===== config.mk =====
export PLATFORM = ihp-sg13g2
export DESIGN_NAME = multiplier_datapath_taint_track_word
export DESIGN_NICKNAME = d
export VERILOG_FILES = /design/src/rtl/multiplier_datapath_taint_track_word_pkg.sv /design/src/rtl/multiplier_datapath_taint_track_word_reg.sv /design/src/rtl/multiplier_datapath_taint_track_word.sv
export SDC_FILE = /design/constraint.sdc
export NUM_CORES = 1
export LEC_CHECK = 0
export ABC_CLOCK_PERIOD_IN_PS = 1300
export BUFFER_PORTS_ARGS = -buffer_cell sg13g2_buf_4
export CORE_MARGIN = 24
export CORE_UTILIZATION = 54
export CTS_BUF_LIST = sg13g2_buf_8
export DETAILED_ROUTE_END_ITERATION = 8
export PLACE_DENSITY_LB_ADDON = 0.05
export SLEW_MARGIN = 20
export SYNTH_ARGS = -nofsm -noshare
export SYNTH_HDL_FRONTEND = slang
export SYNTH_SLANG_ARGS = --single-unit

===== constraint.sdc =====
create_clock -name clk -period 1.3 [get_ports clk]
set_clock_uncertainty 0.2 [all_clocks]
set_input_delay 0.26 -clock clk [delete_from_list [all_inputs] [get_ports clk]]
set_output_delay 0.26 -clock clk [all_outputs]
set_load 0.005 [all_outputs]

===== src/rtl/multiplier_datapath_taint_track_word_pkg.sv =====
// Shared multiplier taint package, used by both the control module and this
// datapath.
//   MUL_WIDTH   default operand width.
//   ctrl_s      control-signal bundle (one bit per command). The matching
//               word-taint bundle uses the same struct.
//   CTRL_W      width of that bundle.
//   rs_op_e     the result-register operation selected for a cycle.
package multiplier_datapath_taint_track_word_pkg;

    localparam int MUL_WIDTH = 4;

    typedef struct packed {
        logic mdld;
        logic mrld;
        logic rsclear;
        logic rsload;
        logic rsshr;
        logic product_done;
    } ctrl_s;

    localparam int CTRL_W = $bits(ctrl_s);

    typedef enum logic [1:0] {
        RS_HOLD  = 2'd0,
        RS_CLEAR = 2'd1,
        RS_LOAD  = 2'd2,
        RS_SHR   = 2'd3
    } rs_op_e;

    // Pick exactly one result-register operation: clear > load > shift.
    function automatic rs_op_e rs_select(input logic clr, input logic ld,
                                         input logic shr);
        rs_op_e op;
        op = RS_HOLD;
        if (clr)      op = RS_CLEAR;
        else if (ld)  op = RS_LOAD;
        else if (shr) op = RS_SHR;
        return op;
    endfunction

    // True when two or more result-register commands are asserted together.
    function automatic logic rs_conflict(input logic clr, input logic ld,
                                         input logic shr);
        return (clr & ld) | (clr & shr) | (ld & shr);
    endfunction

endpackage


===== src/rtl/multiplier_datapath_taint_track_word_reg.sv =====
// taint_word_reg: a data word with its 1-bit word taint.
//   clk, rst   clock and asynchronous active-low reset.
//   ld         load enable. When it is high, q <= d and q_t <= d_t.
//   d, d_t     next value and its taint.
//   q, q_t     registered value and its taint. Both hold while ld is low.
// The taint is replaced on a load, not ORed in. A fresh load is the only way
// to clear it.
module taint_word_reg #(
    parameter int WIDTH = 4
) (
    input  logic             clk,
    input  logic             rst,
    input  logic             ld,
    input  logic [WIDTH-1:0] d,
    input  logic             d_t,
    output logic [WIDTH-1:0] q,
    output logic             q_t
);

    always_ff @(posedge clk or negedge rst) begin
        if (!rst) begin
            q   <= '0;
            q_t <= 1'b0;
        end else if (ld) begin
            q   <= d;
            q_t <= d_t;
        end
    end

endmodule


===== src/rtl/multiplier_datapath_taint_track_word.sv =====
// multiplier_datapath_taint_track_word: datapath of a shift-add multiplier.
// Every register carries a 1-bit word taint.
//   clk, rst                  clock and asynchronous active-low reset.
//   multiplicand(_t)          operand A and its taint. Latched on mdld.
//   multiplier(_t)            operand B and its taint. Latched on mrld.
//   mdld/mrld/rsclear/rsload/rsshr/productDone (+ _t)
//                             control strobes from the control module, each
//                             with its own taint.
//   multiplierReg(_t)         multiplier register and its taint, sent back to
//                             control combinationally.
//   product(_t)               product captured on productDone, and its taint.
//   product_valid             one-cycle pulse after each capture.
//   protocol_err              sticky flag for illegal command combinations.
//                             Only reset clears it.
// The result register rs is 2*WIDTH+1 bits wide. The extra MSB holds the
// carry out of the add into the upper half. The following right shift then
// brings that carry back into range.
module multiplier_datapath_taint_track_word
    import multiplier_datapath_taint_track_word_pkg::*;
#(
    parameter int WIDTH = MUL_WIDTH
) (
    input  logic               clk,
    input  logic               rst,
    input  logic [WIDTH-1:0]   multiplicand,
    input  logic               multiplicand_t,
    input  logic [WIDTH-1:0]   multiplier,
    input  logic               multiplier_t,
    input  logic               mdld,
    input  logic               mdld_t,
    input  logic               mrld,
    input  logic               mrld_t,
    input  logic               rsclear,
    input  logic               rsclear_t,
    input  logic               rsload,
    input  logic               rsload_t,
    input  logic               rsshr,
    input  logic               rsshr_t,
    input  logic               productDone,
    input  logic               productDone_t,
    output logic [WIDTH-1:0]   multiplierReg,
    output logic               multiplierReg_t,
    output logic [2*WIDTH-1:0] product,
    output logic               product_t,
    output logic               product_valid,
    output logic               protocol_err
);

    ctrl_s cmd;
    ctrl_s cmd_t;

    assign cmd   = '{mdld: mdld, mrld: mrld, rsclear: rsclear,
                     rsload: rsload, rsshr: rsshr, product_done: productDone};
    assign cmd_t = '{mdld: mdld_t, mrld: mrld_t, rsclear: rsclear_t,
                     rsload: rsload_t, rsshr: rsshr_t,
                     product_done: productDone_t};

    logic [WIDTH-1:0]   md;
    logic               md_t;
    logic [WIDTH-1:0]   mr;
    logic               mr_t;
    logic [2*WIDTH:0]   rs;
    logic               rs_t;
    logic [WIDTH:0]     upper_sum;
    rs_op_e             rs_op;

    taint_word_reg #(.WIDTH(WIDTH)) u_md (
        .clk (clk),
        .rst (rst),
        .ld  (cmd.mdld),
        .d   (multiplicand),
        .d_t (multiplicand_t | cmd_t.mdld),
        .q   (md),
        .q_t (md_t)
    );

    taint_word_reg #(.WIDTH(WIDTH)) u_mr (
        .clk (clk),
        .rst (rst),
        .ld  (cmd.mrld),
        .d   (multiplier),
        .d_t (multiplier_t | cmd_t.mrld),
        .q   (mr),
        .q_t (mr_t)
    );

    assign multiplierReg   = mr;
    assign multiplierReg_t = mr_t;

    assign rs_op = rs_select(cmd.rsclear, cmd.rsload, cmd.rsshr);

    // The carry is kept. rs[2W] is always 0 before a load, because loads
    // follow a shift or a clear.
    assign upper_sum = {1'b0, rs[2*WIDTH-1:WIDTH]} + {1'b0, md};

    always_ff @(posedge clk or negedge rst) begin
        if (!rst) begin
            rs   <= '0;
            rs_t <= 1'b0;
        end else begin
            unique case (rs_op)
                RS_CLEAR: begin
                    rs   <= '0;
                    rs_t <= cmd_t.rsclear;
                end
                RS_LOAD: begin
                    rs[2*WIDTH:WIDTH] <= upper_sum;
                    rs_t              <= rs_t | md_t | cmd_t.rsload;
                end
                RS_SHR: begin
                    rs   <= rs >> 1;
                    rs_t <= rs_t | cmd_t.rsshr;
                end
                default: begin
                    rs   <= rs;
                    rs_t <= rs_t;
                end
            endcase
        end
    end

    // productDone arrives together with the final shift. rs[2W:1] is the
    // value that shift produces, so the capture does not wait a cycle for it.
    always_ff @(posedge clk or negedge rst) begin
        if (!rst) begin
            product       <= '0;
            product_t     <= 1'b0;
            product_valid <= 1'b0;
            protocol_err  <= 1'b0;
        end else begin
            if (cmd.product_done) begin
                product   <= rs[2*WIDTH:1];
                product_t <= rs_t | cmd_t.rsshr | cmd_t.product_done;
            end
            product_valid <= cmd.product_done;
            protocol_err  <= protocol_err
                           | rs_conflict(cmd.rsclear, cmd.rsload, cmd.rsshr)
                           | (cmd.product_done & ~cmd.rsshr);
        end
    end

endmodule


Yosys cells after proc, flatten, opt, wreduce, memory -nomap -nowiden
Index checks and enable logic that the tools add are counted.
W data, S select, Z words.
{ "word_totals": {"wordCells": 38, "out_inout_bits": 16, "inputBits": 24, "ff_bits": 31} }
{ "op_classes": {"n_mux": 6, "n_reduce_logical": 2, "n_eq_ne": 3, "addsub": 1, "n_bitwise": 15} }
{ "ops": {"columns": ["op", "n"], "rows": [
  ["$pmux W5 S3", 1],
  ["$or A1 B1 Y1", 10],
  ["$pmux W4 S2", 1],
  ["$mux W2", 3],
  ["$add A4 B4 Y5", 1],
  ["$and A1 B1 Y1", 4],
  ["$eq A2 B2 Y1 const B", 2],
  ["$pmux W1 S3", 1],
  ["$reduce_bool A3 Y1", 1],
  ["$eq A2 B1 Y1 const B", 1],
  ["$reduce_bool A2 Y1", 1],
  ["$not A1 Y1", 1]
]} }

Logic depth before layout (Yosys ltp)
Gate-level depths: netlist of the first run.
{ "logic_depth": {"ltp_word": 5, "mapped_depth": 5, "depth_no_buf": 4} }

By module
A second synthesis of the first run with hierarchy kept.
{ "hier_totals": {"cells_unflattened": 119, "hier_area_um2": 2512.8} }
{ "modules_own_cells": {"columns": ["mod", "instances", "area_each_um2", "cells_each"], "rows": [
  ["multiplier_datapath_taint_track_word", 1, 1841.5, 99],
  ["taint_word_reg", 2, 335.7, 10]
]} }

Least setup slack after synthesis of the first run
OpenSTA, ideal clock, no wires.
{ "synth_timing": {"kind": "input to register", "from": "in rsclear", "to": "reg rs[7]", "arrival_ns": 0.660, "stages": 5, "setup_slack_ns": 0.311, "setup_ns": 0.129, "required_time_ns": 0.971, "cell_sequence": "buf_8 > or2_1 > o21ai_1 > a21oi_1 > nor3_1"} }
{ "synth_between": {"elab_chain_len": 3, "word_cells_on_any_way": 6} }
{ "synth_lines": {"columns": ["item", "line", "text"], "rows": [
  ["from (decl)", "multiplier_datapath_taint_track_word.sv:33", "input logic rsclear,"],
  ["$mux W2 (*)", "multiplier_datapath_taint_track_word_pkg.sv:35", "if (clr) op = RS_CLEAR;"],
  ["$eq A2 B2 Y1 / $eq A2 B1 Y1 (equally long branches)", "multiplier_datapath_taint_track_word.sv:101", "unique case (rs_op)"],
  ["$pmux W5 S3 / $reduce_bool A3 Y1 (equally long branches)", null, null],
  ["to (signal, indexed assignment)", "multiplier_datapath_taint_track_word.sv:107", "rs[2*WIDTH:WIDTH] <= upper_sum;"],
  ["to (signal assigned)", "multiplier_datapath_taint_track_word.sv:111", "rs <= rs >> 1;"],
  ["to (signal assigned)", "multiplier_datapath_taint_track_word.sv:115", "rs <= rs;"],
  ["to (decl)", "multiplier_datapath_taint_track_word.sv:62", "logic [2*WIDTH:0] rs;"]
]} }
Every way passes the cells marked *; elsewhere a longest branch is shown, timed or not.
A chain may end at the register's enable or synchronous reset.

Worst setup path after layout of the first run
{ "layout_timing": {"from": "reg rs[4]", "to": "reg rs[8]"} }
{ "layout_between": {"elab_chain_len": 2} }
{ "layout_lines": {"columns": ["item", "line", "text"], "rows": [
  ["$add A4 B4 Y5", "multiplier_datapath_taint_track_word.sv:94", "assign upper_sum = {1'b0, rs[2*WIDTH-1:WIDTH]} + {1'b0, md};"],
  ["$pmux W5 S3", "multiplier_datapath_taint_track_word.sv:101", null]
]} }
No other way between the ends.

==> metrics.yaml, run 1 <==
vias: 1028
hold_end: "product_valid"
drv_cap: 0
nNetsFinal: 202
cts-htree-levels: 3
avgRoutedWirePerCell_um: 26.0
num_antenna_cells: 0
r2r_end: "rs[8]"
rsz0062_at_grt: "no"
grt_pass1_wl_um: 7580
netlist_area_mm2: 0.00253
fin_crit_ps: 1070
grt_pass1_vias: 1130
cts_setup_buffers: 0
synth.top_cells.by_area: "dfrbpq_1 58%, mux2_1 12%, a21oi_1 4.7%"
min_period_over_period_pct: 82.3
grt.total_usage_pct: 5.11
avgSynthCellArea_um2: 20.5
hold_depth: 1
final-hold-violation-count: 0
reg2reg_from: "rs[4]"
hp-start: "productDone"
synth_flop_cell: "dfrbpq_1"
p_leak_nw: 95.3
metal2_usage_pct: 13.0
drc_errors: 0
worstPathArrival_ps: 900
grt_overflow: 0
detail-route-antenna-nets: 0
status: "finished, final reports clean"
cp_max_fo: 6
numCtsBuffers: 9
synth-seq-area-share_pct: 58.2
synth_top_area_cell: "dfrbpq_1"
cts_tree: "done"
initial_core_util_pct: 57.7
wirelength_um: 4630
power.total_mw: 2.38
fmax_ghz: 0.935
fp-row-count: 17
synth_top_area_share_pct: 58.2
cts.reportedPaths.clkPinSlew_ps: 30
dieArea_mm2: 0.0135
drv_fanout: 0
maxSlewViolCount: 0
grt_max_degree: 9
area_growth_pct: 31.4
busiest_layer: "Metal2"
tightest_slew_ps: 231
synth_nets: 147
fin_tns_setup_ps: 0
yosysWarnings: 1
powerDensity_mw_per_mm2: 716
synth_most_common_cell: "dfrbpq_1"
clk_latency_ps: 160
postSynthCellCount: 123
io-pin-count: 40
hold_class: "input port to flip-flop"
drive_gt1_share_pct: 30.9
core-area_mm2: 0.00438
cts_max_path_buffers: 2
synth_seq_cells: 30
dp_hpwl_um: 3680
endpoint_kind: "flip-flop"
setup_viol: 0
slew_headroom_pct: 90.8
vias_per_cell: 5.78
antenna_found_initial: 0
port_buffers: 39
max-vdd-ir-drop_mv: 3.08
n_tap_cell: 0
numClockSinks: 30
drt_iter0_drc: 79
cts-resized-gates: 0
first_pass_iters: 4
routabilityCongestion: 0.508
cp-start-kind: "flip-flop"
die-height_um: 116
holdWs_ps: 19.8
cp.required_ps: 1130
grtUsagemetal4_pct: 0
synth_cell_types: 27
root_buffer: "buf_8"
use_metal3_pct: 8.01
hold_buffers: 0
synthTopCellsByCount: "30 x dfrbpq_1, 17 x mux2_1, 13 x a21oi_1"
die_w_um: 116
critPathKind: "flip-flop to flip-flop"
reg2regPathDepth: 4
rrSetupSlack_ps: 230
==> layout by cell type, fill, tap and decap left out, types with 2 or more instances in the layout <==
master,synthesis,final
o21ai_1,7,7
dfrbpq_1,30,30
xnor2_1,3,3
a221oi_1,2,2
buf_1,1,8
mux2_1,17,17
nand2_1,11,11
buf_4,0,39
inv_1,5,7
nor2_1,10,10
buf_8,2,9
or2_1,3,3
nor3_2,2,2
a21oi_1,13,13
and2_1,2,2
nor3_1,3,3
==> layout make-up <==
| type | instances | area [um2] |
|---|---|---|
| clock inverters | 2 | 10.9 |
| fillers | 178 | 1060 |
| flip-flops and latches | 30 | 1470 |
| inverters | 6 | 34.5 |
| clock buffers | 9 | 212 |
| multi-input cells | 84 | 967 |
| repair buffers | 47 | 624 |
==> state kept, by name (all words and copies together), names as in the netlist <==
name / count
product: 8
u_md.q: 4
u_mr.q_t: 1
product_valid: 1
u_md.q_t: 1
product_t: 1
rs_t: 1
u_mr.q: 4
rs: 8
protocol_err: 1
==> cell families (layout without fill, tap and decap cells) <==
group | count (synthesis) | in the layout | share of synthesized area [%]
simple gates | 38 | 38 | 13.6
flops | 30 | 30 | 58.2
compound gates | 24 | 24 | 9.34
mux | 18 | 18 | 13.0
buf+inv | 9 | 64 | 3.52
xor+xnor | 4 | 4 | 2.30
==> routing by layer <==
layer / wire length [um] / up-vias / part of all wire [%]
Metal5: 0 / - / 0
Metal4: 110 / 0 / 2.4
Metal3: 2010 / 21 / 43
Metal2: 2510 / 440 / 54
Metal1: - / 567 / -
==> critical path, stage by stage, from the launching register on <==
cell and delay (ps):
dfrbpq_1 240, a22oi_1 150, nor3_2 140, a221oi_1 80, nor4_2 130
==> power breakdown <==
part	internal [mW]	switching (mW)
registers	1.33	0.0409
clock network	0.511	0.252
logic	0.148	0.0992
total	1.98	0.392
==> per-stage QoR <==
stage	utilization, %	instance area (um2)	setup WS (ps)	std cells
4_1_cts	75.8	3320	227	178
2_1_floorplan	-	2530	311	123
6_report	75.8	3320	230	178
3_3_place_gp	70.7	3100	217	167
5_1_grt	75.8	3320	145	178
3_5_place_dp	70.7	3100	177	167
==> worst max-delay path by stage <==
stage / cells past startpoint / to / from / slack, ps
final: 4 / rs[8] / rs[4] / 230
after global routing: 4 / rs[8] / rs[4] / 150
after CTS: 4 / rs[8] / rs[4] / 230
after detailed placement: 5 / rs[8] / rsload / 180
after global placement: 5 / rs_t / rsshr / 220
after floorplan: 5 / rs[7] / rsclear / 310
Note: power is estimated with default switching activity, not from simulation.
==> inputs of run 2 (changes only) <==
--- a/config.mk
+++ b/config.mk
@@ -5,10 +5,10 @@
 export SDC_FILE = /design/constraint.sdc
 export NUM_CORES = 1
 export LEC_CHECK = 0
-export ABC_CLOCK_PERIOD_IN_PS = 1300
+export ABC_CLOCK_PERIOD_IN_PS = 950
 export BUFFER_PORTS_ARGS = -buffer_cell sg13g2_buf_4
 export CORE_MARGIN = 24
-export CORE_UTILIZATION = 54
+export CORE_UTILIZATION = 49
 export CTS_BUF_LIST = sg13g2_buf_8
 export DETAILED_ROUTE_END_ITERATION = 8
 export PLACE_DENSITY_LB_ADDON = 0.05
==> constraint.sdc (replaced) <==
create_clock -name clk -period 0.95 [get_ports clk]
set_clock_uncertainty 0.2 [all_clocks]
set_input_delay 0.19 -clock clk [delete_from_list [all_inputs] [get_ports clk]]
set_output_delay 0.19 -clock clk [all_outputs]
set_load 0.005 [all_outputs]
==> metrics.yaml, run 2 (same netlist as run 1, synthesis figures left out) <==
cp.required_ps: 770  # -360 ps
grt.total_usage_pct: 5.03  # -0.078 points
cts_tree: "done"
fin_crit_ps: 1020  # -49.8 ps
powerDensity_mw_per_mm2: 940  # +31%
core-area_mm2: 0.00487  # +11%
grt_max_degree: 9  # unchanged
p_leak_nw: 112  # +18%
rrSetupSlack_ps: -70  # -300 ps
dp_hpwl_um: 3900  # +5.9%
clk_latency_ps: 160  # about the same
drive_gt1_share_pct: 36.0  # +5.1 points
endpoint_kind: "flip-flop"
layout_commonest_cell: "buf_4"
max-vdd-ir-drop_mv: 3.49  # +14%
reg2regPathDepth: 4  # unchanged
largestRegisters: "product: 8 flops, rs: 8 flops"
grt_overflow: 0  # unchanged
cts_setup_buffers: 0  # unchanged
detail-route-antenna-nets: 0  # unchanged
drc_errors: 0  # unchanged
holdWs_ps: 11.7  # -8.13 ps
grt_pass1_wl_um: 7620  # +0.57%
r2r_end: "rs[8]"
violations: "negative setup slack"
hold_class: "input port to flip-flop"
numCtsBuffers: 9  # unchanged
cts_max_path_buffers: 2  # unchanged
area_growth_pct: 41.3
final-hold-violation-count: 0  # unchanged
initial_core_util_pct: 51.9  # -5.8 points
dieArea_mm2: 0.0144  # +5.9%
n_tap_cell: 0  # unchanged
placedInstanceArea_mm2: 0.00324  # +4.8%
drv_cap: 0  # unchanged
avgRoutedWirePerCell_um: 25.2  # -3.2%
setup_viol: 4  # +4
vias: 1148  # +12%
wirelength_um: 5040  # +8.7%
crit_end: "rs[8]"
antenna_found_initial: 0  # unchanged
cts.reportedPaths.clkPinSlew_ps: 30  # about the same
numClockSinks: 30  # unchanged
routabilityCongestion: 0.524  # +3.1%
cp-start-kind: "flip-flop"
worstPathArrival_ps: 840  # -60 ps
cts-htree-levels: 3  # unchanged
die_w_um: 120  # +2.9%
reg2reg_from: "rs[5]"
fmax_ghz: 0.981  # +4.9%
num_antenna_cells: 0  # unchanged
drt_iter0_drc: 113  # +43%
setup_slack_ps: -69.8  # -300 ps
nFillCells: 212  # +19%
vias_per_cell: 5.74  # -0.61%
tightest_slew_ps: 204  # -26.3 ps
critPathKind: "flip-flop to flip-flop"
fp-row-count: 18  # +1
status: "complete, but fails checks"
rsz0062_at_grt: "yes"
root_buffer: "buf_8"
dp_cells: 183  # +9.6%
maxSlewViolCount: 0  # unchanged
min_period_over_period_pct: 107  # +25 points
port_buffers: 39  # unchanged
startpoint: "rs[5]"
io-pin-count: 40  # unchanged
design_area_mm2: 0.00357  # +7.5%
nNetsFinal: 220  # +8.9%
slew_headroom_pct: 91.8  # +1.1 points
cp_max_fo: 4  # -2
die-height_um: 120  # +2.9%
drv_fanout: 0  # unchanged
grt_pass1_vias: 1173  # +3.8%
first_pass_iters: 4  # unchanged
instances_no_fill: 200  # +12%
layout_common_cells: "39 x buf_4, 27 x dfrbpq_1, 17 x mux2_1"
## run 2: power by group
part | internal [mW] | switching (mW)
Sequential | 1.82 | 0.0464
Combinational | 0.241 | 0.168
Clock | 0.712 | 0.368
## run 2: worst min path at each step
| stage | end | cells after the start | startpoint | slack (ps) |
|---|---|---|---|---|
| 5_1_grt | u_md.q_t | 2 | mdld | 8 |
| 6_report | u_md.q_t | 2 | mdld | 10 |
| 4_1_cts | u_md.q_t | 2 | mdld | 8 |
| 3_3_place_gp | u_mr.q_t | 2 | u_mr.q_t | 80 |
| 2_1_floorplan | product_valid | 0 | productDone | 20 |
| 3_5_place_dp | rs[1] | 2 | rs[1] | 90 |
## run 2: critical path, cell delays in order, from the launching register on
cell,delay [ps]
dfrbpq_2,190
a22oi_1,140
nor3_2,140
a221oi_1,80
nor4_2,130
## run 2: per-layer routing
metal   track usage (%)  wire length [um]  vias to the layer above
Metal1                -                 -                      602
Metal5                0                 0                        -
Metal4                0               201                        0
Metal2             12.7              2560                      504
Metal3             7.98              2280                       42
## run 2: cell type report
class | count | area (um2) | share of cell area [%]
Timing Repair Buffer | 65 | 820 | 23.0
Inverter | 6 | 34.5 | 0.966
Sequential cell | 30 | 1480 | 41.3
Clock inverter | 6 | 32.7 | 0.915
Clock buffer | 9 | 212 | 5.95
Multi-Input combinational cell | 84 | 994 | 27.9
## run 2: stage by stage
step                total power [mW]  setup TNS, ps  utilization (%)  setup WS [ps]
floorplan                       2.04              0                -           5.31
global route                    3.49           -417             73.3           -128
CTS                             3.36           -199             72.4          -68.2
global placement                2.25           -128             66.7          -51.0
finish                          3.35           -191             73.3          -69.8
detailed placement              2.26           -188             66.7          -67.1
## run 2: repair_timing
item	4_1_cts	5_1_grt
gates cloned	0	0
hold buffers	2	0
endpoints found under the setup margin	4	4
gates resized for setup	1	7
pin swaps	1	5
hold endpoints to repair	2	0
==> inputs of run 3 (changes only) <==
--- a/config.mk
+++ b/config.mk
@@ -10,8 +10,9 @@
 export CORE_MARGIN = 24
 export CORE_UTILIZATION = 49
 export CTS_BUF_LIST = sg13g2_buf_8
+export CTS_CLUSTER_SIZE = 4
 export DETAILED_ROUTE_END_ITERATION = 8
-export PLACE_DENSITY_LB_ADDON = 0.05
+export PLACE_DENSITY = 0.8
 export SLEW_MARGIN = 20
 export SYNTH_ARGS = -nofsm -noshare
 export SYNTH_HDL_FRONTEND = slang
==> metrics.yaml, run 3 (same netlist as run 1, synthesis figures left out) <==
status: "complete, but fails checks"
violations: "negative setup slack"
vias: 1171  # +2.0%
hold_end: "u_md.q[1]"
avgRoutedWirePerCell_um: 25.5  # +1.3%
area_growth_pct: 42.2
wirelength_um: 5210  # +3.4%
io-pin-count: 40  # unchanged
reg2reg_from: "rs[5]"
largestRegisters: "product: 8 flops, rs: 8 flops"
worstPathArrival_ps: 880  # +40 ps
clk_latency_ps: 170  # about the same
initial_core_util_pct: 51.9  # unchanged
fp-row-count: 18  # unchanged
grt_pass1_wl_um: 8300  # +8.9%
drv_fanout: 0  # unchanged
cp.required_ps: 800  # +30 ps
register_area_mm2: 0.00148  # +0.12%
p_switching_mw: 0.596  # +2.3%
p_leak_nw: 113  # +0.48%
wl_metal2_um: 2660  # +3.9%
hp-start: "multiplicand[1]"
layout_common_cells: "41 x buf_4, 26 x dfrbpq_1, 17 x mux2_1"
antenna_found_initial: 0  # unchanged
critPathKind: "flip-flop to flip-flop"
core-area_mm2: 0.00487  # unchanged
hold_class: "input port to flip-flop"
p_sw_share_pct: 17.7  # +0.28 points
max-vdd-ir-drop_mv: 6.73  # +93%
cp_max_fo: 4  # unchanged
rsz0062_at_grt: "yes"
dp_cells: 183  # unchanged
layout_commonest_cell: "buf_4"
drive_gt1_share_pct: 35.8  # -0.22 points
grt.total_usage_pct: 5.50  # +0.46 points
first_pass_iters: 4  # unchanged
min_period_over_period_pct: 108  # +0.81 points
multi_input_area_um2: 989  # -0.55%
cts_tree: "done"
grt_overflow: 0  # unchanged
hold_depth: 2  # unchanged
cts-htree-levels: 3  # unchanged
cts_max_path_buffers: 2  # unchanged
clkPwrFrac_pct: 32.2  # about the same
cts.reportedPaths.clkPinSlew_ps: 30  # about the same
wl_metal4_um: 159  # -21%
nFillCells: 200  # -5.7%
final-hold-violation-count: 0  # unchanged
die_w_um: 120  # unchanged
comb_power_share_pct: 12.4  # +0.2 points
setup_viol: 4  # unchanged
busiest_layer: "Metal2"
power.internal_mw: 2.78  # +0.31%
tightest_slew_ps: 189  # -15.1 ps
n_tap_cell: 0  # unchanged
fin_crit_ps: 1030  # +7.66 ps
drt_iter0_drc: 69  # -39%
slew_headroom_pct: 92.4  # +0.60 points
endpoint_kind: "flip-flop"
fmax_ghz: 0.973  # -0.75%
port_buffers: 39  # unchanged
vias_per_cell: 5.74  # about the same
use_metal3_pct: 9.04  # +1.1 points
dp_hpwl_um: 4110  # +5.4%
r2r_end: "rs[6]"
reg2regPathDepth: 5  # +1
numCtsBuffers: 9  # unchanged
post-place-ws_ps: -87.2  # -20.1 ps
detail-route-antenna-nets: 0  # unchanged
grtUsagemetal4_pct: 0  # unchanged
setup_slack_ps: -77.5  # -7.66 ps
metal2_usage_pct: 13.4  # +0.73 points
route.metal3.wl_um: 2390  # +4.9%
power_frac_seq_pct: 55.3  # -0.3 points
numClockSinks: 30  # unchanged
rrSetupSlack_ps: -80  # about the same
nNetsFinal: 223  # +1.4%
drv_cap: 0  # unchanged
die-height_um: 120  # unchanged
holdWs_ps: 17.0  # +5.32 ps
routabilityCongestion: 0.555  # +6.0%
drc_errors: 0  # unchanged
cp-start-kind: "flip-flop"
num_antenna_cells: 0  # unchanged
dieArea_mm2: 0.0144  # unchanged
powerDensity_mw_per_mm2: 940  # about the same
grt_pass1_vias: 1260  # +7.4%
grt_max_degree: 9  # unchanged
maxSlewViolCount: 0  # unchanged
instances_no_fill: 204  # +2.0%
root_buffer: "buf_8"
-- run 3: metal layers --
layer,vias to the layer above,share of wire (%)
Metal1,612,-
Metal2,528,51
Metal3,31,46
Metal4,0,3.1
Metal5,-,0
-- run 3: critical path, stage by stage, from the launching register on --
cell	delay, ps
dfrbpq_2	200
a22oi_1	120
buf_2	110
or3_2	170
a21oi_2	70
nor3_2	40
-- run 3: timing repair --
item                                    CTS  global route
endpoints found under the setup margin    4             4
setup buffers                             1             2
hold buffers                              2             0
pin swaps                                 5             8
gates cloned                              0             0
gates resized for setup                   3             3
hold endpoints to repair                  2             0
-- run 3: final cells by class --
type	instances	area share, %
Sequential cell	30	41.1
Multi-Input combinational cell	84	27.5
Inverter	6	0.960
Clock inverter	7	1.06
Clock buffer	9	5.91
Timing Repair Buffer	68	23.4
-- run 3: per-stage QoR --
stage          util (%)  cell area, um2  TNS (ps)  total power, mW
2_1_floorplan         -            2530         0             2.04
3_3_place_gp       66.9            3260      -104             2.25
3_5_place_dp       66.9            3260      -316             2.27
4_1_cts            73.0            3550      -235             3.38
5_1_grt            73.8            3590      -416             3.51
6_report           73.8            3590      -226             3.38
-- run 3: power groups by stage --
stage	Combinational (mW)	Clock [mW]	Sequential (mW)
after global routing	0.460	1.17	1.88
after global placement	0.378	0	1.87
after detailed placement	0.391	0	1.88
after floorplan	0.172	0	1.87
after CTS	0.404	1.11	1.87
final	0.420	1.09	1.87
-- run 3: worst max path at each step --
stage | endpoint | startpoint | cells past startpoint
final | rs[6] | rs[5] | 5
after detailed placement | rs[7] | rs[5] | 4
after global placement | rs[7] | rs[5] | 4
after CTS | rs[8] | rs[5] | 4
after global routing | rs[8] | rs[6] | 4
after floorplan | rs[6] | rs[6] | 4
